$ cat src/rtl/memory_stage_pkg.sv
// Shared definitions for the memory pipeline stage: writeback source codes,
// data-bus FSM states and the control half of the M pipeline register.
package memory_stage_pkg;

  localparam logic [1:0] WB_SRC_ALU = 2'b00;
  localparam logic [1:0] WB_SRC_MEM = 2'b01;
  localparam logic [1:0] WB_SRC_PC  = 2'b10;

  typedef enum logic [2:0] {
    DBUS_IDLE  = 3'd0,
    DBUS_REQ   = 3'd1,
    DBUS_WAIT  = 3'd2,
    DBUS_DONE  = 3'd3,
    DBUS_DRAIN = 3'd4
  } dbus_state_e;

  typedef struct packed {
    logic       pc_write;
    logic       rd_write;
    logic [1:0] rd_write_src;
    logic       mem_write;
    logic [4:0] rd;
  } m_ctrl_t;

  // An instruction touches data memory if it stores or writes back load data.
  function automatic logic is_mem_op(input logic mem_write, input logic [1:0] wb_src);
    return mem_write | (wb_src == WB_SRC_MEM);
  endfunction

  // Writeback source codes that the writeback mux understands.
  function automatic logic is_known_wb_src(input logic [1:0] wb_src);
    return (wb_src == WB_SRC_ALU) || (wb_src == WB_SRC_MEM) || (wb_src == WB_SRC_PC);
  endfunction

  // The stage holds upstream while the bus FSM is in any of these states.
  function automatic logic is_busy_state(input dbus_state_e s);
    return (s == DBUS_REQ) || (s == DBUS_WAIT) || (s == DBUS_DRAIN);
  endfunction

endpackage

$ cat src/rtl/memory_stage_if.sv
// Data bus between the memory stage (master) and data memory (slave):
// req/gnt request handshake followed by an rvalid-qualified read return.
interface memory_stage_if #(
  parameter int unsigned XLEN = 32
);
  logic            req;
  logic            we;
  logic [XLEN-1:0] addr;
  logic [XLEN-1:0] wdata;
  logic            gnt;
  logic            rvalid;
  logic [XLEN-1:0] rdata;

  modport master (
    output req, we, addr, wdata,
    input  gnt, rvalid, rdata
  );

  modport slave (
    input  req, we, addr, wdata,
    output gnt, rvalid, rdata
  );
endinterface

$ cat src/rtl/memory_stage_dbus_master.sv
// Data-bus master for the memory stage: sequences one word access per
// instruction held in the M register, captures load data and reports busy.
module dbus_master
  import memory_stage_pkg::*;
#(
  parameter int unsigned XLEN = 32
) (
  input  logic            clk,
  input  logic            rst_n,
  input  logic            load_i,    // M register accepts a new instruction
  input  logic            mem_op_i,  // that instruction accesses memory
  input  logic            flush_i,   // M register is being bubbled
  input  logic            we_i,      // held instruction is a store
  input  logic [XLEN-1:0] addr_i,    // held effective address
  input  logic [XLEN-1:0] wdata_i,   // held store data
  output logic            busy_o,
  output logic [XLEN-1:0] rdata_o,
  memory_stage_if.master  bus
);

  dbus_state_e     state_q, state_d;
  logic [XLEN-1:0] rdata_q, rdata_d;

  // State and captured load data registers.
  always_ff @(posedge clk or negedge rst_n) begin
    if (!rst_n) begin
      state_q <= DBUS_IDLE;
      rdata_q <= '0;
    end else begin
      state_q <= state_d;
      rdata_q <= rdata_d;
    end
  end

  // Next-state logic for the access sequence, including flush recovery.
  always_comb begin
    state_d = state_q;
    unique case (state_q)
      DBUS_IDLE, DBUS_DONE: begin
        if (flush_i)     state_d = DBUS_IDLE;
        else if (load_i) state_d = mem_op_i ? DBUS_REQ : DBUS_IDLE;
      end
      DBUS_REQ: begin
        // A granted load owes us a response even when flushed, so drain it.
        if (flush_i)        state_d = (bus.gnt && !we_i) ? DBUS_DRAIN : DBUS_IDLE;
        else if (bus.gnt)   state_d = we_i ? DBUS_DONE : DBUS_WAIT;
      end
      DBUS_WAIT: begin
        // A response arriving with the flush is already consumed here.
        if (flush_i)         state_d = bus.rvalid ? DBUS_IDLE : DBUS_DRAIN;
        else if (bus.rvalid) state_d = DBUS_DONE;
      end
      DBUS_DRAIN: begin
        if (bus.rvalid) state_d = DBUS_IDLE;
      end
      default: state_d = DBUS_IDLE;
    endcase
  end

  // Load data is captured only for an unflushed response in WAIT.
  always_comb begin
    rdata_d = rdata_q;
    if ((state_q == DBUS_WAIT) && bus.rvalid && !flush_i) rdata_d = bus.rdata;
  end

  // Bus drive and busy flag decoded from the current state.
  always_comb begin
    bus.req   = 1'b0;
    bus.we    = 1'b0;
    bus.addr  = '0;
    bus.wdata = '0;
    busy_o    = is_busy_state(state_q);
    if (state_q == DBUS_REQ) begin
      bus.req   = 1'b1;
      bus.we    = we_i;
      bus.addr  = {addr_i[XLEN-1:2], 2'b00};
      bus.wdata = wdata_i;
    end
  end

  assign rdata_o = rdata_q;

endmodule

$ cat src/rtl/memory_stage.sv
// MEMORY pipeline stage: M pipeline register plus the data-bus master.
// Stalls itself while a data access is outstanding.
module memory_stage
  import memory_stage_pkg::*;
#(
  parameter int unsigned XLEN = 32
) (
  input  logic            clk,
  input  logic            rst_n,
  input  logic            pc_write_e,
  input  logic            rd_write_e,
  input  logic [1:0]      rd_write_src_e,
  input  logic            mem_write_e,
  input  logic [4:0]      rd_e,
  input  logic [XLEN-1:0] pc_e,
  input  logic [XLEN-1:0] alu_res_e,
  input  logic [XLEN-1:0] mem_data_e,
  input  logic            stall_m,
  input  logic            flush_m,
  output logic            pc_write_m,
  output logic            rd_write_m,
  output logic [1:0]      rd_write_src_m,
  output logic [4:0]      rd_m,
  output logic [XLEN-1:0] pc_m,
  output logic [XLEN-1:0] alu_res_m,
  output logic [XLEN-1:0] mem_rdata_m,
  output logic            mem_busy_m,
  memory_stage_if.master  dbus
);

  m_ctrl_t         ctrl_q, ctrl_d;
  logic [XLEN-1:0] pc_q, pc_d;
  logic [XLEN-1:0] alu_res_q, alu_res_d;
  logic [XLEN-1:0] mem_data_q, mem_data_d;
  logic            load_en;
  logic            mem_op_e;

  assign load_en  = !stall_m && !mem_busy_m;
  assign mem_op_e = is_mem_op(mem_write_e, rd_write_src_e);

  // M pipeline register.
  always_ff @(posedge clk or negedge rst_n) begin
    if (!rst_n) begin
      ctrl_q     <= '0;
      pc_q       <= '0;
      alu_res_q  <= '0;
      mem_data_q <= '0;
    end else begin
      ctrl_q     <= ctrl_d;
      pc_q       <= pc_d;
      alu_res_q  <= alu_res_d;
      mem_data_q <= mem_data_d;
    end
  end

  // Flush bubbles the register ahead of any load; otherwise load when free.
  always_comb begin
    ctrl_d     = ctrl_q;
    pc_d       = pc_q;
    alu_res_d  = alu_res_q;
    mem_data_d = mem_data_q;
    if (flush_m) begin
      ctrl_d     = '0;
      pc_d       = '0;
      alu_res_d  = '0;
      mem_data_d = '0;
    end else if (load_en) begin
      ctrl_d.pc_write     = pc_write_e;
      ctrl_d.rd_write     = rd_write_e;
      ctrl_d.rd_write_src = rd_write_src_e;
      ctrl_d.mem_write    = mem_write_e;
      ctrl_d.rd           = rd_e;
      pc_d                = pc_e;
      alu_res_d           = alu_res_e;
      mem_data_d          = mem_data_e;
    end
  end

  dbus_master #(.XLEN(XLEN)) u_dbus_master (
    .clk      (clk),
    .rst_n    (rst_n),
    .load_i   (load_en),
    .mem_op_i (mem_op_e),
    .flush_i  (flush_m),
    .we_i     (ctrl_q.mem_write),
    .addr_i   (alu_res_q),
    .wdata_i  (mem_data_q),
    .busy_o   (mem_busy_m),
    .rdata_o  (mem_rdata_m),
    .bus      (dbus)
  );

  // Writeback is suppressed until the access completes.
  always_comb begin
    pc_write_m     = ctrl_q.pc_write;
    rd_write_m     = ctrl_q.rd_write && !mem_busy_m;
    rd_write_src_m = ctrl_q.rd_write_src;
    rd_m           = ctrl_q.rd;
    pc_m           = pc_q;
    alu_res_m      = alu_res_q;
  end

endmodule

$ cat src/flat_wrapper.sv
// flat-port wrapper written by rule: the top's interface ports become plain ports
module memory_stage_flat import memory_stage_pkg::*;
#(
  parameter int unsigned XLEN = 32
)
  (clk, rst_n, pc_write_e, rd_write_e, rd_write_src_e, mem_write_e, rd_e, pc_e, alu_res_e, mem_data_e, stall_m, flush_m, pc_write_m, rd_write_m, rd_write_src_m, rd_m, pc_m, alu_res_m, mem_rdata_m, mem_busy_m, dbus_req, dbus_we, dbus_addr, dbus_wdata, dbus_gnt, dbus_rvalid, dbus_rdata);
  memory_stage_if #(.XLEN(XLEN)) dbus_i ();
  input  logic clk;
  input  logic rst_n;
  input  logic pc_write_e;
  input  logic rd_write_e;
  input  logic [1:0] rd_write_src_e;
  input  logic mem_write_e;
  input  logic [4:0] rd_e;
  input  logic [XLEN-1:0] pc_e;
  input  logic [XLEN-1:0] alu_res_e;
  input  logic [XLEN-1:0] mem_data_e;
  input  logic stall_m;
  input  logic flush_m;
  output logic pc_write_m;
  output logic rd_write_m;
  output logic [1:0] rd_write_src_m;
  output logic [4:0] rd_m;
  output logic [XLEN-1:0] pc_m;
  output logic [XLEN-1:0] alu_res_m;
  output logic [XLEN-1:0] mem_rdata_m;
  output logic mem_busy_m;
  output wire logic [$bits(dbus_i.req)-1:0] dbus_req;
  output wire logic [$bits(dbus_i.we)-1:0] dbus_we;
  output wire logic [$bits(dbus_i.addr)-1:0] dbus_addr;
  output wire logic [$bits(dbus_i.wdata)-1:0] dbus_wdata;
  input wire logic [$bits(dbus_i.gnt)-1:0] dbus_gnt;
  input wire logic [$bits(dbus_i.rvalid)-1:0] dbus_rvalid;
  input wire logic [$bits(dbus_i.rdata)-1:0] dbus_rdata;
  assign dbus_req = dbus_i.req;
  assign dbus_we = dbus_i.we;
  assign dbus_addr = dbus_i.addr;
  assign dbus_wdata = dbus_i.wdata;
  assign dbus_i.gnt = dbus_gnt;
  assign dbus_i.rvalid = dbus_rvalid;
  assign dbus_i.rdata = dbus_rdata;
  memory_stage #(.XLEN(XLEN)) u_core (.clk(clk), .rst_n(rst_n), .pc_write_e(pc_write_e), .rd_write_e(rd_write_e), .rd_write_src_e(rd_write_src_e), .mem_write_e(mem_write_e), .rd_e(rd_e), .pc_e(pc_e), .alu_res_e(alu_res_e), .mem_data_e(mem_data_e), .stall_m(stall_m), .flush_m(flush_m), .pc_write_m(pc_write_m), .rd_write_m(rd_write_m), .rd_write_src_m(rd_write_src_m), .rd_m(rd_m), .pc_m(pc_m), .alu_res_m(alu_res_m), .mem_rdata_m(mem_rdata_m), .mem_busy_m(mem_busy_m), .dbus(dbus_i));
endmodule
$ cat config.mk
export PLATFORM = asap7
export DESIGN_NAME = memory_stage_flat
export DESIGN_NICKNAME = d
export VERILOG_FILES = /design/src/rtl/memory_stage_pkg.sv /design/src/rtl/memory_stage_if.sv /design/src/rtl/memory_stage_dbus_master.sv /design/src/rtl/memory_stage.sv /design/src/flat_wrapper.sv
export SDC_FILE = /design/constraint.sdc
export NUM_CORES = 1
export LEC_CHECK = 0
export ABC_AREA = 1
export BUFFER_PORTS_ARGS = -buffer_cell BUFx2_ASAP7_75t_R
export CAP_MARGIN = 15
export CORE_MARGIN = 2
export CORE_UTILIZATION = 55
export CORNER = TC
export CTS_CLUSTER_SIZE = 28
export DETAILED_ROUTE_END_ITERATION = 6
export PLACE_DENSITY = 0.86
export SETUP_SLACK_MARGIN = 40.0
export SLEW_MARGIN = 30
export SYNTH_ARGS = -nofsm -noshare
export SYNTH_HDL_FRONTEND = slang
export SYNTH_HIERARCHICAL = 1
export SYNTH_MINIMUM_KEEP_SIZE = 0
export SYNTH_SLANG_ARGS = --single-unit
$ cat constraint.sdc
# times in ps, capacitances in fF
create_clock -name clk -period 1060 [get_ports clk]
set_clock_uncertainty 20 [all_clocks]
set_input_delay 106 -clock clk [delete_from_list [all_inputs] [get_ports clk]]
set_output_delay 106 -clock clk [all_outputs]
set_load 3 [all_outputs]
==> impl_metrics.prom, run 1 <==
# TYPE chip_impl_metric gauge
chip_impl_metric{name="slew_violations",unit=""} 0
chip_impl_metric{name="reg2reg_slack",unit="ps"} 530
chip_impl_metric{name="placedCellCount",unit=""} 1356
chip_impl_metric{name="synth_seq_area_share",unit="%"} 45.5
chip_impl_metric{name="routed_wire_length",unit="mm"} 3.00
chip_impl_metric{name="postRouteAntennaNets",unit=""} 0
chip_impl_metric{name="max_cap_viols",unit=""} 0
chip_impl_info{name="end_kind",value="register"} 1
chip_impl_info{name="yosys.cell_count.top_type",value="NAND2x1_ASAP7_75t_R"} 1
chip_impl_metric{name="ir_drop",unit="V"} 0.00195
chip_impl_metric{name="gp_routability_congestion",unit=""} 0.556
chip_impl_metric{name="remaining_drc_errors",unit=""} 0
chip_impl_info{name="synth_area_leaders",value="DFFASRHQNx1_ASAP7_75t_R 45%, NAND2x1_ASAP7_75t_R 15%, NAND3x1_ASAP7_75t_R 7.9%"} 1
chip_impl_metric{name="drt_iter0_drc",unit=""} 203
chip_impl_metric{name="clock_tree.buffer_depth",unit=""} 2
chip_impl_metric{name="starting_density",unit="%"} 56.5
chip_impl_metric{name="core-area",unit="sq um"} 208
chip_impl_metric{name="final_count_of_hold_timing_violations",unit=""} 0
chip_impl_metric{name="fin_crit_sh",unit="%"} 50.0
chip_impl_metric{name="clock_sink_count",unit=""} 141
chip_impl_metric{name="path_max_fanout",unit=""} 36
chip_impl_metric{name="synth.ff_latch_count",unit=""} 141
chip_impl_metric{name="grt_start_max_net_pins",unit=""} 70
chip_impl_metric{name="post_drt_wl_per_cell",unit="um"} 2.14
chip_impl_metric{name="finalCoreUtilization",unit="%"} 74.6
chip_impl_info{name="critical_path_cell_by_cell",value="INVx2 > NOR2x1 > NAND2x1 > NAND3x1 > BUFx3 > BUFx16f > BUFx16f > NOR2x2 > BUFx6f > BUFx24 > BUFx24 > NAND3x1 > NAND2x1"} 1
chip_impl_metric{name="cts_bufs_inserted",unit=""} 17
chip_impl_metric{name="count_of_synthesis_stage_warnings_from_yosys",unit=""} 34
chip_impl_metric{name="rr_worst_depth",unit=""} 13
chip_impl_metric{name="synthDominantCellAreaShare",unit="%"} 45.5
chip_impl_info{name="run_status",value="completed"} 1
chip_impl_info{name="clk_root_buffer_cell",value="BUFx4_ASAP7_75t_R"} 1
chip_impl_metric{name="post-dp-hpwl",unit="mm"} 2.29
chip_impl_metric{name="cts.reportedPaths.clkPinSlew",unit="ps"} 17
chip_impl_metric{name="die_area",unit="sq um"} 347
chip_impl_metric{name="timing.slew.headroom",unit="%"} 25.4
chip_impl_metric{name="cts.htree.levels",unit=""} 4
chip_impl_metric{name="peak_per_stage_delay_on_the_critical_path",unit="ps"} 89
chip_impl_metric{name="antennaDiodeCount",unit=""} 0
chip_impl_metric{name="grt_pass1_wl",unit="mm"} 4.49
chip_impl_metric{name="ioPinCount",unit=""} 316
chip_impl_info{name="setup.worst_path.class",value="reg -> reg"} 1
chip_impl_metric{name="cp_data_required_time",unit="ps"} 1103
chip_impl_metric{name="cts_hold_buffers",unit=""} 0
chip_impl_metric{name="layout-drive-gt1-share",unit="%"} 32.0
chip_impl_metric{name="synth_adder_area_share",unit="%"} 0
chip_impl_info{name="post-synth-top-area-cell",value="DFFASRHQNx1_ASAP7_75t_R"} 1
chip_impl_metric{name="all_layer_global_routing_usage",unit="%"} 10.2
chip_impl_info{name="grt_setup_unrepaired",value="false"} 1
chip_impl_info{name="synthTopCellsByCount",value="199 x NAND2x1_ASAP7_75t_R, 147 x INVx1_ASAP7_75t_R, 141 x DFFASRHQNx1_ASAP7_75t_R, 63 x AND3x1_ASAP7_75t_R, 59 x OAI21x1_ASAP7_75t_R"} 1
chip_impl_metric{name="xor_xnor_cell_area_share_of_the_yosys_netlist",unit="%"} 0.273
chip_impl_metric{name="synthSimpleGateAreaFrac",unit="%"} 28.6
chip_impl_info{name="cp_top_family",value="buffers and inverters"} 1
chip_impl_metric{name="num_rows",unit=""} 53
chip_impl_metric{name="synthToLayoutAreaGrowth",unit="%"} 32.0
chip_impl_info{name="critical_path.startpoint_type",value="register"} 1
chip_impl_info{name="synth-main-ff-cell",value="DFFASRHQNx1_ASAP7_75t_R"} 1
chip_impl_metric{name="layout_nets",unit=""} 1425
chip_impl_metric{name="crit_cells",unit=""} 13
chip_impl_metric{name="max_slew.worst_pin.slew",unit="ps"} 239
chip_impl_metric{name="grt_pass1_vias",unit=""} 8099
chip_impl_metric{name="syn_area_per_cell",unit="sq um"} 0.138
chip_impl_metric{name="finalSetupViolations",unit=""} 0
chip_impl_metric{name="dieHeight",unit="um"} 18.6
chip_impl_metric{name="post_route_setup_slack",unit="ps"} 530
chip_impl_metric{name="syn-instance-count",unit=""} 854
chip_impl_info{name="critPathSlowestCell",value="DFFASRHQNx1_ASAP7_75t_R"} 1
chip_impl_metric{name="worst-path-buf-inv",unit=""} 7
chip_impl_metric{name="global_route.overflow_total",unit=""} 0
chip_impl_info{name="regToRegStartpoint",value="u_core/u_dbus_master/state_q[0]"} 1
chip_impl_metric{name="synthDistinctLibCells",unit=""} 25
chip_impl_info{name="hold_path.class",value="in -> async"} 1
chip_impl_metric{name="cellLeakagePower",unit="nW"} 114
chip_impl_metric{name="dr_total_vias",unit=""} 8823
chip_impl_metric{name="synth_compound_area_share",unit="%"} 14.4
chip_impl_metric{name="die_width",unit="um"} 18.6
chip_impl_metric{name="total_power",unit="W"} 0.000759
chip_impl_metric{name="finalWorstPathRequiredPeriod",unit="ps"} 530
chip_impl_metric{name="place_worst_setup_slack",unit="ps"} 468
chip_impl_metric{name="pwr_density_cell",unit="nW/um^2"} 4890
chip_impl_metric{name="worst-endpoint-arrival",unit="ps"} 573
chip_impl_metric{name="clk_latency",unit="ps"} 83
chip_impl_metric{name="routed-wl-m3",unit="mm"} 1.26
chip_impl_metric{name="async_flop_share",unit="%"} 100
chip_impl_metric{name="cts_post_setup_buffers_inserted",unit=""} 0
chip_impl_info{name="worstReg2RegEnd",value="u_core/mem_data_q[18]"} 1
chip_impl_metric{name="cts_resized",unit=""} 0
chip_impl_metric{name="setup-tns-final",unit="ps"} 0
chip_impl_metric{name="max_clock_freq",unit="GHz"} 1.89
chip_impl_metric{name="fill_cells",unit=""} 1085
chip_impl_info{name="synth_comb_area_leader",value="simple AND/OR/NAND/NOR gates"} 1
chip_impl_metric{name="portBuffers",unit=""} 313
chip_impl_metric{name="routed_length_on_m4",unit="um"} 476
chip_impl_metric{name="final_cell_count_no_fill",unit=""} 1400
chip_impl_info{name="cts_tree",value="built"} 1
chip_impl_metric{name="post_synth_instance_area",unit="sq um"} 117
chip_impl_metric{name="drt-m2-wl",unit="um"} 999
chip_impl_metric{name="route.detailed.vias_per_inst",unit=""} 6.30
chip_impl_metric{name="first_pass_iters",unit=""} 4
## power by group
group,internal [W],switching [W],total [W]
logic,0.000148,0.000236,0.000385
clock network,0.0000908,0.0000669,0.000158
registers,0.000192,0.0000247,0.000217
## how the worst max path moves through the flow
stage                                      endpoint  slack [ps]                             from
floorplan                                rd_write_m         661  u_core/u_dbus_master/state_q[0]
global placement    u_core/u_dbus_master/state_q[1]         449  u_core/u_dbus_master/state_q[2]
detailed placement            u_core/mem_data_q[21]         468  u_core/u_dbus_master/state_q[2]
CTS                                      rd_write_m         437  u_core/u_dbus_master/state_q[2]
global route                  u_core/mem_data_q[21]         517  u_core/u_dbus_master/state_q[0]
finish                        u_core/mem_data_q[18]         530  u_core/u_dbus_master/state_q[0]
## cell type report
class | instances | area (sq um) | area share [%]
Clock buffer | 23 | 4.46 | 2.88
Clock inverter | 9 | 1.25 | 0.809
Sequential cell | 141 | 53.5 | 34.5
Timing Repair Buffer | 340 | 28.9 | 18.6
Inverter | 153 | 6.81 | 4.39
Tie cell | 143 | 6.25 | 4.03
Multi-Input combinational cell | 485 | 50.9 | 32.8
Tap cell | 106 | 3.09 | 1.99
## metal layers
| metal | GRT usage (%) | up-vias | share of wire (%) |
|---|---|---|---|
| M1 | - | 3330 | - |
| M2 | 21.0 | 4625 | 33 |
| M3 | 17.7 | 692 | 42 |
| M4 | 6.87 | 176 | 16 |
| M5 | 5.29 | 0 | 8.6 |
| M6 | 0 | 0 | 0 |
| M7 | 0 | - | 0 |
## per-stage QoR
stage,instance area [sq um],hold slack (ps)
floorplan,124,48.4
global placement,144,47.1
detailed placement,146,47.9
CTS,152,21.9
global route,155,18.9
finish,155,12.9
## placed cells by master, fill, tap and decap left out, types with 3 or more instances in the layout
master / netlist / routed
AOI21x1_ASAP7_75t_R: 57 / 57
OAI21x1_ASAP7_75t_R: 59 / 59
OA21x2_ASAP7_75t_R: 32 / 32
BUFx16f_ASAP7_75t_R: 0 / 10
NOR2x1_ASAP7_75t_R: 9 / 9
DFFASRHQNx1_ASAP7_75t_R: 141 / 141
BUFx3_ASAP7_75t_R: 14 / 10
BUFx24_ASAP7_75t_R: 0 / 3
BUFx10_ASAP7_75t_R: 0 / 21
BUFx6f_ASAP7_75t_R: 2 / 5
INVx3_ASAP7_75t_R: 1 / 4
BUFx2_ASAP7_75t_R: 51 / 312
INVx1_ASAP7_75t_R: 147 / 147
INVx4_ASAP7_75t_R: 0 / 3
NAND2x1_ASAP7_75t_R: 199 / 199
INVx2_ASAP7_75t_R: 5 / 4
TIEHIx1_ASAP7_75t_R: 2 / 141
AND3x1_ASAP7_75t_R: 63 / 63
NAND3x1_ASAP7_75t_R: 58 / 58
## sequential cells by signal, summed over array words and instances, names as in the netlist
name                          count
u_core/u_dbus_master/rdata_o     32
u_core/alu_res_m                 32
u_core/rd_write_src_m             2
u_core/ctrl_q                     2
u_core/rd_m                       5
u_core/pc_write_m                 1
u_core/mem_data_q                32
u_core/pc_m                      32
u_core/u_dbus_master/state_q      3
## kinds of logic after synthesis
kind of cell,after synthesis
other,3
buffers and inverters,225
DFF,141
AOI/OAI and AO/OA,149
and+or+nand+nor,334
xor gates and xnor gates,2
Note: power is estimated with default switching activity, not from simulation.
==> run 2, diff against run 1 <==
- ABC_AREA: 1 -> 0
- CORE_UTILIZATION: 55 -> 47
- PLACE_DENSITY: 0.86 -> 0.79
- clock period: 1060 -> 460 ps (I/O delays scaled with it)
==> run 2 against run 1 <==
Worst hold slack worse by 7.3 ps. Largest power group unchanged. Sequential power is 130% higher. Area after synthesis fell by 4.6%. Power grew 140%. Register-to-register slack worse by 500 ps. Count of clock-buffer cells in the layout fell by 4. Combinational power is 150% higher. Final cell count rose by 30%. Via count up 21%. Synthesized cell count is 3.5% lower. Non-clock buffer count is 429 higher. Clock power grew 130%.
==> impl_metrics.prom, run 2 <==
# TYPE chip_impl_metric gauge
chip_impl_metric{name="finalCoreUtilization",unit="%"} 77.5
chip_impl_metric{name="fill_cells",unit=""} 938
chip_impl_info{name="synthTopCellsByCount",value="143 x INVx1_ASAP7_75t_R, 141 x DFFASRHQNx1_ASAP7_75t_R, 109 x NAND2x1_ASAP7_75t_R, 105 x AOI21x1_ASAP7_75t_R, 105 x OR2x2_ASAP7_75t_R"} 1
chip_impl_metric{name="total_power",unit="W"} 0.00180
chip_impl_metric{name="grt_pass1_wl",unit="mm"} 5.01
chip_impl_metric{name="portBuffers",unit=""} 313
chip_impl_metric{name="worst-path-buf-inv",unit=""} 3
chip_impl_metric{name="die_width",unit="um"} 19.4
chip_impl_metric{name="cts_bufs_inserted",unit=""} 17
chip_impl_metric{name="fin_crit_sh",unit="%"} 94.0
chip_impl_metric{name="multi_input_area",unit="sq um"} 45.8
chip_impl_metric{name="all_layer_global_routing_usage",unit="%"} 10.2
chip_impl_metric{name="routed-wl-m3",unit="mm"} 1.78
chip_impl_metric{name="timing.slew.headroom",unit="%"} 35.2
chip_impl_metric{name="dr_total_vias",unit=""} 10700
chip_impl_metric{name="dieHeight",unit="um"} 19.4
chip_impl_metric{name="postRouteAntennaNets",unit=""} 0
chip_impl_info{name="synth-main-ff-cell",value="DFFASRHQNx1_ASAP7_75t_R"} 1
chip_impl_metric{name="final_count_of_hold_timing_violations",unit=""} 0
chip_impl_metric{name="max_cap_viols",unit=""} 0
chip_impl_info{name="critical_path_cell_by_cell",value="BUFx3 > XOR2x2 > AO21x1 > NOR2x2 > BUFx24 > OR2x2 > AOI21x1 > BUFx2"} 1
chip_impl_metric{name="worst-endpoint-arrival",unit="ps"} 477
chip_impl_metric{name="synth_adder_area_share",unit="%"} 0
chip_impl_metric{name="global_route.overflow_total",unit=""} 0
chip_impl_metric{name="synth_compound_area_share",unit="%"} 15.0
chip_impl_metric{name="cts.reportedPaths.clkPinSlew",unit="ps"} 16
chip_impl_metric{name="grt_pass1_vias",unit=""} 9433
chip_impl_metric{name="cp_data_required_time",unit="ps"} 505
chip_impl_metric{name="remaining_drc_errors",unit=""} 0
chip_impl_metric{name="gp_routability_congestion",unit=""} 0.553
chip_impl_metric{name="post_route_setup_slack",unit="ps"} 27.7
chip_impl_metric{name="cts.htree.levels",unit=""} 4
chip_impl_metric{name="core-area",unit="sq um"} 232
chip_impl_info{name="grt_setup_unrepaired",value="false"} 1
chip_impl_metric{name="synth_seq_area_share",unit="%"} 47.7
chip_impl_info{name="cp_top_family",value="buffers and inverters"} 1
chip_impl_metric{name="layout-drive-gt1-share",unit="%"} 59.3
chip_impl_metric{name="synthSimpleGateAreaFrac",unit="%"} 25.6
chip_impl_metric{name="route.detailed.vias_per_inst",unit=""} 5.90
chip_impl_metric{name="routed_wire_length",unit="mm"} 3.60
chip_impl_metric{name="rr_worst_depth",unit=""} 8
chip_impl_metric{name="synthDominantCellAreaShare",unit="%"} 47.7
chip_impl_info{name="end_kind",value="register"} 1
chip_impl_metric{name="peak_per_stage_delay_on_the_critical_path",unit="ps"} 67
chip_impl_metric{name="synthToLayoutAreaGrowth",unit="%"} 60.3
chip_impl_metric{name="path_max_fanout",unit=""} 110
chip_impl_metric{name="syn-instance-count",unit=""} 824
chip_impl_info{name="synth_area_leaders",value="DFFASRHQNx1_ASAP7_75t_R 48%, AOI21x1_ASAP7_75t_R 11%, NAND2x1_ASAP7_75t_R 8.5%"} 1
chip_impl_metric{name="ir_drop",unit="V"} 0.00480
chip_impl_metric{name="first_pass_iters",unit=""} 4
chip_impl_metric{name="hold_slack",unit="ps"} 5.58
chip_impl_metric{name="post-dp-hpwl",unit="mm"} 2.15
chip_impl_metric{name="clk_latency",unit="ps"} 84
chip_impl_metric{name="crit_cells",unit=""} 8
chip_impl_metric{name="cellLeakagePower",unit="nW"} 148
chip_impl_metric{name="post_synth_instance_area",unit="sq um"} 112
chip_impl_metric{name="num_rows",unit=""} 56
chip_impl_metric{name="grt_start_max_net_pins",unit=""} 142
chip_impl_metric{name="syn_area_per_cell",unit="sq um"} 0.136
chip_impl_metric{name="die_area",unit="sq um"} 378
chip_impl_metric{name="starting_density",unit="%"} 48.3
chip_impl_info{name="cts_tree",value="built"} 1
chip_impl_info{name="setup.worst_path.class",value="reg -> reg"} 1
chip_impl_metric{name="async_flop_share",unit="%"} 100
chip_impl_metric{name="ioPinCount",unit=""} 316
chip_impl_metric{name="synthDistinctLibCells",unit=""} 28
chip_impl_metric{name="synth.ff_latch_count",unit=""} 141
chip_impl_metric{name="finalSetupViolations",unit=""} 0
chip_impl_info{name="post-synth-top-area-cell",value="DFFASRHQNx1_ASAP7_75t_R"} 1
chip_impl_info{name="mostFrequentLayoutCells",value="751 x BUFx2_ASAP7_75t_R, 143 x INVx1_ASAP7_75t_R, 141 x DFFASRHQNx1_ASAP7_75t_R, 141 x TIEHIx1_ASAP7_75t_R, 108 x NAND2x1_ASAP7_75t_R"} 1
chip_impl_metric{name="slew_violations",unit=""} 0
chip_impl_metric{name="routed_length_on_m4",unit="um"} 451
chip_impl_metric{name="max_clock_freq",unit="GHz"} 2.31
chip_impl_info{name="hold_path.class",value="in -> reg"} 1
chip_impl_metric{name="drt_iter0_drc",unit=""} 280
chip_impl_metric{name="clock_tree.buffer_depth",unit=""} 2
chip_impl_metric{name="layout_nets",unit=""} 1836
chip_impl_metric{name="antennaDiodeCount",unit=""} 0
chip_impl_metric{name="xor_xnor_cell_area_share_of_the_yosys_netlist",unit="%"} 0.143
chip_impl_info{name="critPathSlowestCell",value="DFFASRHQNx1_ASAP7_75t_R"} 1
chip_impl_metric{name="place_worst_setup_slack",unit="ps"} 86.2
chip_impl_metric{name="max_slew.worst_pin.slew",unit="ps"} 207
chip_impl_metric{name="setup-tns-final",unit="ps"} 0
chip_impl_metric{name="count_of_synthesis_stage_warnings_from_yosys",unit=""} 34
chip_impl_info{name="yosys.cell_count.top_type",value="INVx1_ASAP7_75t_R"} 1
chip_impl_metric{name="clock_sink_count",unit=""} 141
chip_impl_metric{name="pwr_density_cell",unit="nW/um^2"} 10000
chip_impl_info{name="run_status",value="completed"} 1
chip_impl_info{name="synth_comb_area_leader",value="simple AND/OR/NAND/NOR gates"} 1
chip_impl_metric{name="finalWorstPathRequiredPeriod",unit="ps"} 432
chip_impl_info{name="critical_path.startpoint_type",value="register"} 1
chip_impl_metric{name="area.sequential",unit="sq um"} 53.5
chip_impl_info{name="clk_root_buffer_cell",value="BUFx4_ASAP7_75t_R"} 1
chip_impl_metric{name="drt-m2-wl",unit="mm"} 1.12
chip_impl_metric{name="post_drt_wl_per_cell",unit="um"} 1.98
chip_impl_metric{name="whs_path_depth",unit=""} 5
chip_impl_info{name="layout_commonest_cell",value="BUFx2_ASAP7_75t_R"} 1
run 2: cell count changes in the layout (fill, tap and decap cells not counted), sizes merged, moves of 6 or more:
cell	delta
BUF	+425
OR2	+105
NAND2	-90
AND2	+64
NAND3	-58
OAI21	-58
AND3	-57
AOI21	+48
AO21	+35
OA21	-28
NOR2	+23
INV	-6
run 2: path summary, 6_finish.rpt:
check / end / slack, ps / from
min in group asynchronous: u_core/rd_m[3] / 18 / rst_n
worst min register to register: u_core/pc_m[6] / 52 / u_core/pc_m[6]
max in group asynchronous: u_core/alu_res_m[22] / 281 / rst_n
worst max-delay path: u_core/mem_data_q[13] / 28 / u_core/u_dbus_master/state_q[0]
worst min-delay path: u_core/alu_res_m[15] / 6 / alu_res_e[15]
worst max register to register: u_core/mem_data_q[13] / 28 / u_core/u_dbus_master/state_q[0]
run 2: power by group:
part           total (W)  switching, W  internal [W]
logic           0.000947      0.000499      0.000448
registers       0.000492     0.0000661      0.000426
clock network   0.000364      0.000175      0.000190
run 2: metal layers:
metal | share of wire [%] | global-route usage [%] | vias to the layer above
M7 | 0 | 0 | -
M6 | 0 | 0 | 0
M5 | 6.8 | 4.72 | 2
M4 | 13 | 5.17 | 203
M3 | 49 | 20.1 | 877
M2 | 31 | 20.2 | 5592
M1 | - | - | 4038
run 2: cells by family after synthesis:
| kind of cell | count (synthesis) |
|---|---|
| AND/OR/NAND/NOR | 325 |
| XOR/XNOR | 1 |
| flip-flops | 141 |
| buffers and inverters | 205 |
| AO/OA/AOI/OAI | 149 |
| other | 3 |
run 2: what timing repair did:
item | CTS | global route
pin swaps | 0 | 1
endpoints found under the hold margin | 273 | 125
endpoints found under the setup margin | 45 | 65
hold buffers | 277 | 163
setup buffers | 1 | 1
gates resized for setup | 0 | 4
run 2: layout make-up:
type,instances,share of cell area [%]
Timing Repair Buffer,769,32.5
Sequential cell,141,29.7
Multi-Input combinational cell,475,25.5
Inverter,145,3.55
Tie cell,143,3.48
Clock buffer,19,2.10
Tap cell,112,1.82
Clock inverter,13,1.29
run 2: stage by stage:
stage | std cells | area (sq um)
floorplan | 964 | 118
global placement | 1339 | 139
detailed placement | 1339 | 139
CTS | 1649 | 166
global route | 1817 | 180
finish | 1817 | 180
run 2: tightest hold or removal path, delay by kind of cell:
family	cells	cell delay [ps]
buffers and inverters	3	53
and+or+nand+nor	1	13
AOI/OAI and AO/OA	1	10
==> run 3, diff against run 2 <==
- CORE_UTILIZATION: 47 -> 48
- CTS_BUF_LIST: unset -> BUFx8_ASAP7_75t_R
- PLACE_DENSITY: 0.79 -> 0.83
- SETUP_SLACK_MARGIN: 40.0 -> 5.0
==> run 3 against run 2 <==
Global-route usage is 0.59 points lower. Wire length is 16% lower. Clock power decreased by 23%. Worst hold slack worse by 3.2 ps. First-iteration DRC count decreased by 1.8%. Via count decreased by 16%. Combinational power decreased by 19%. Die area fell by 1.7%. Core utilization is 8.9 points lower.
==> impl_metrics.prom, run 3 (synthesis gave the netlist of run 2 again) <==
# TYPE chip_impl_metric gauge
chip_impl_info{name="run_status",value="completed"} 1
chip_impl_info{name="grt_setup_unrepaired",value="false"} 1
chip_impl_metric{name="dr_total_vias",unit=""} 8997
chip_impl_metric{name="synthToLayoutAreaGrowth",unit="%"} 37.9
chip_impl_info{name="critical_path.startpoint_type",value="register"} 1
chip_impl_info{name="holdCritStartpoint",value="pc_e[11]"} 1
chip_impl_info{name="layout_commonest_cell",value="BUFx2_ASAP7_75t_R"} 1
chip_impl_metric{name="num_rows",unit=""} 55
chip_impl_metric{name="peak_per_stage_delay_on_the_critical_path",unit="ps"} 94
chip_impl_metric{name="core-area",unit="sq um"} 225
chip_impl_metric{name="antennaDiodeCount",unit=""} 0
chip_impl_metric{name="routed_wire_length",unit="mm"} 3.02
chip_impl_metric{name="finalSetupViolations",unit=""} 0
chip_impl_metric{name="postRouteAntennaNets",unit=""} 0
chip_impl_info{name="whs_endpoint",value="u_core/pc_m[11]"} 1
chip_impl_metric{name="drt_iter0_drc",unit=""} 275
chip_impl_metric{name="cp_data_required_time",unit="ps"} 394
chip_impl_metric{name="clock_sink_count",unit=""} 141
chip_impl_metric{name="post_drt_wl_per_cell",unit="um"} 1.99
chip_impl_metric{name="layout-drive-gt1-share",unit="%"} 50.5
chip_impl_info{name="critical_path_cell_by_cell",value="INVx2 > AND3x1 > BUFx6f > AND2x2 > BUFx2"} 1
chip_impl_metric{name="remaining_drc_errors",unit=""} 0
chip_impl_metric{name="ir_drop",unit="V"} 0.00444
chip_impl_info{name="setup.worst_path.class",value="reg -> out"} 1
chip_impl_metric{name="cts_resized",unit=""} 0
chip_impl_metric{name="worst-endpoint-arrival",unit="ps"} 371
chip_impl_metric{name="timing.slew.headroom",unit="%"} 39.8
chip_impl_metric{name="max_slew.worst_pin.slew",unit="ps"} 193
chip_impl_info{name="mostFrequentLayoutCells",value="457 x BUFx2_ASAP7_75t_R, 144 x INVx1_ASAP7_75t_R, 141 x DFFASRHQNx1_ASAP7_75t_R, 141 x TIEHIx1_ASAP7_75t_R, 109 x NAND2x1_ASAP7_75t_R"} 1
chip_impl_info{name="regToRegStartpoint",value="u_core/u_dbus_master/state_q[1]"} 1
chip_impl_info{name="end_kind",value="primary output"} 1
chip_impl_metric{name="die_area",unit="sq um"} 372
chip_impl_metric{name="final_cell_area",unit="sq um"} 155
chip_impl_metric{name="all_layer_global_routing_usage",unit="%"} 9.59
chip_impl_metric{name="cellLeakagePower",unit="nW"} 119
chip_impl_metric{name="route.detailed.vias_per_inst",unit=""} 5.93
chip_impl_metric{name="portBuffers",unit=""} 313
chip_impl_metric{name="final_count_of_hold_timing_violations",unit=""} 0
chip_impl_metric{name="whs_path_depth",unit=""} 4
chip_impl_metric{name="cts.reportedPaths.clkPinSlew",unit="ps"} 19
chip_impl_metric{name="dieHeight",unit="um"} 19.3
chip_impl_metric{name="fin_crit_sh",unit="%"} 94.9
chip_impl_info{name="hold_path.class",value="in -> reg"} 1
chip_impl_metric{name="layout_nets",unit=""} 1539
chip_impl_metric{name="global_route.overflow_total",unit=""} 0
chip_impl_metric{name="slew_violations",unit=""} 0
chip_impl_metric{name="die_width",unit="um"} 19.3
chip_impl_metric{name="cts.htree.levels",unit=""} 4
chip_impl_metric{name="ioPinCount",unit=""} 316
chip_impl_metric{name="gp_routability_congestion",unit=""} 0.570
chip_impl_metric{name="starting_density",unit="%"} 49.7
chip_impl_metric{name="rr_worst_depth",unit=""} 6
chip_impl_metric{name="pwr_density_cell",unit="nW/um^2"} 9970
chip_impl_metric{name="first_pass_iters",unit=""} 4
chip_impl_metric{name="place_worst_setup_slack",unit="ps"} 87.1
chip_impl_metric{name="max_cap_viols",unit=""} 0
chip_impl_info{name="cts_tree",value="built"} 1
chip_impl_metric{name="max_clock_freq",unit="GHz"} 2.29
chip_impl_metric{name="finalWorstPathRequiredPeriod",unit="ps"} 437
chip_impl_metric{name="path_max_fanout",unit=""} 26
chip_impl_metric{name="post_route_setup_slack",unit="ps"} 23.4
chip_impl_info{name="clk_root_buffer_cell",value="BUFx8_ASAP7_75t_R"} 1
chip_impl_metric{name="clk_latency",unit="ps"} 62
chip_impl_info{name="critPathSlowestCell",value="DFFASRHQNx1_ASAP7_75t_R"} 1
chip_impl_metric{name="grt_start_max_net_pins",unit=""} 77
chip_impl_metric{name="reg2reg_slack",unit="ps"} 68
chip_impl_metric{name="setup-tns-final",unit="ps"} 0
chip_impl_info{name="worstReg2RegEnd",value="u_core/alu_res_m[3]"} 1
chip_impl_metric{name="cts_bufs_inserted",unit=""} 17
chip_impl_metric{name="place_area",unit="sq um"} 139
chip_impl_metric{name="grt_pass1_vias",unit=""} 8654
chip_impl_metric{name="post-dp-hpwl",unit="mm"} 2.22
chip_impl_metric{name="clock_tree.buffer_depth",unit=""} 2
chip_impl_metric{name="grt_pass1_wl",unit="mm"} 4.60
-- run 3: through the flow --
step,hold slack (ps),total power [W],cells,util [%]
final,2.35,0.00154,1516,68.6
after global routing,0.489,0.00160,1516,68.6
after CTS,0.0275,0.00154,1509,68.1
after detailed placement,48.7,0.00124,1338,61.8
after global placement,49.7,0.00123,1338,61.8
after floorplan,4.84,0.00109,964,-
-- run 3: area by class of cell --
type                       instances  area, sq um
clock buffer                      18         3.15
clock inverter                    12        0.904
fill                            1135         70.8
inverter                         145         6.37
multi-input combinational        475         45.7
sequential                       141         53.5
tap                              110         3.21
tie                              143         6.25
timing repair buffer             472         35.5
-- run 3: critical path, delay by kind of cell (launching register included) --
kind | cells | cell delay (ps)
buf+inv | 3 | 98
flops | 1 | 94
simple gates | 2 | 106
-- run 3: how the worst max path moves through the flow --
stage | depth (start not counted) | slack, ps | to | start
global placement | 6 | 93 | u_core/alu_res_m[19] | u_core/u_dbus_master/state_q[1]
CTS | 5 | 24 | dbus_addr[18] | u_core/u_dbus_master/state_q[0]
detailed placement | 6 | 87 | u_core/alu_res_m[15] | u_core/u_dbus_master/state_q[1]
finish | 5 | 23 | dbus_addr[14] | u_core/u_dbus_master/state_q[0]
floorplan | 10 | 79 | u_core/u_dbus_master/state_q[0] | u_core/u_dbus_master/state_q[1]
global route | 5 | 7 | dbus_addr[14] | u_core/u_dbus_master/state_q[0]
-- run 3: where the power goes --
part           total [W]  internal (W)  switching (W)  leakage (nW)
clock network   0.000281      0.000142       0.000139          5.27
registers       0.000494      0.000426      0.0000682          22.4
logic           0.000765      0.000322       0.000442          91.2
total            0.00154      0.000891       0.000650           119
-- run 3: repair_timing --
action | 4_1_cts | 5_1_grt
hold endpoints to repair | 164 | 6
hold buffers | 141 | 5
setup buffers | 0 | 0
setup endpoints to repair | 0 | 0
-- run 3: routing by layer --
layer  routed length [um]  track usage [%]  up-vias
M1                      -                -     3442
M2                    998             19.7     4655
M3                   1390             18.9      724
M4                    426             4.96      176
M5                    198             3.77        0
M6                      0                0        0
M7                      0                0        -
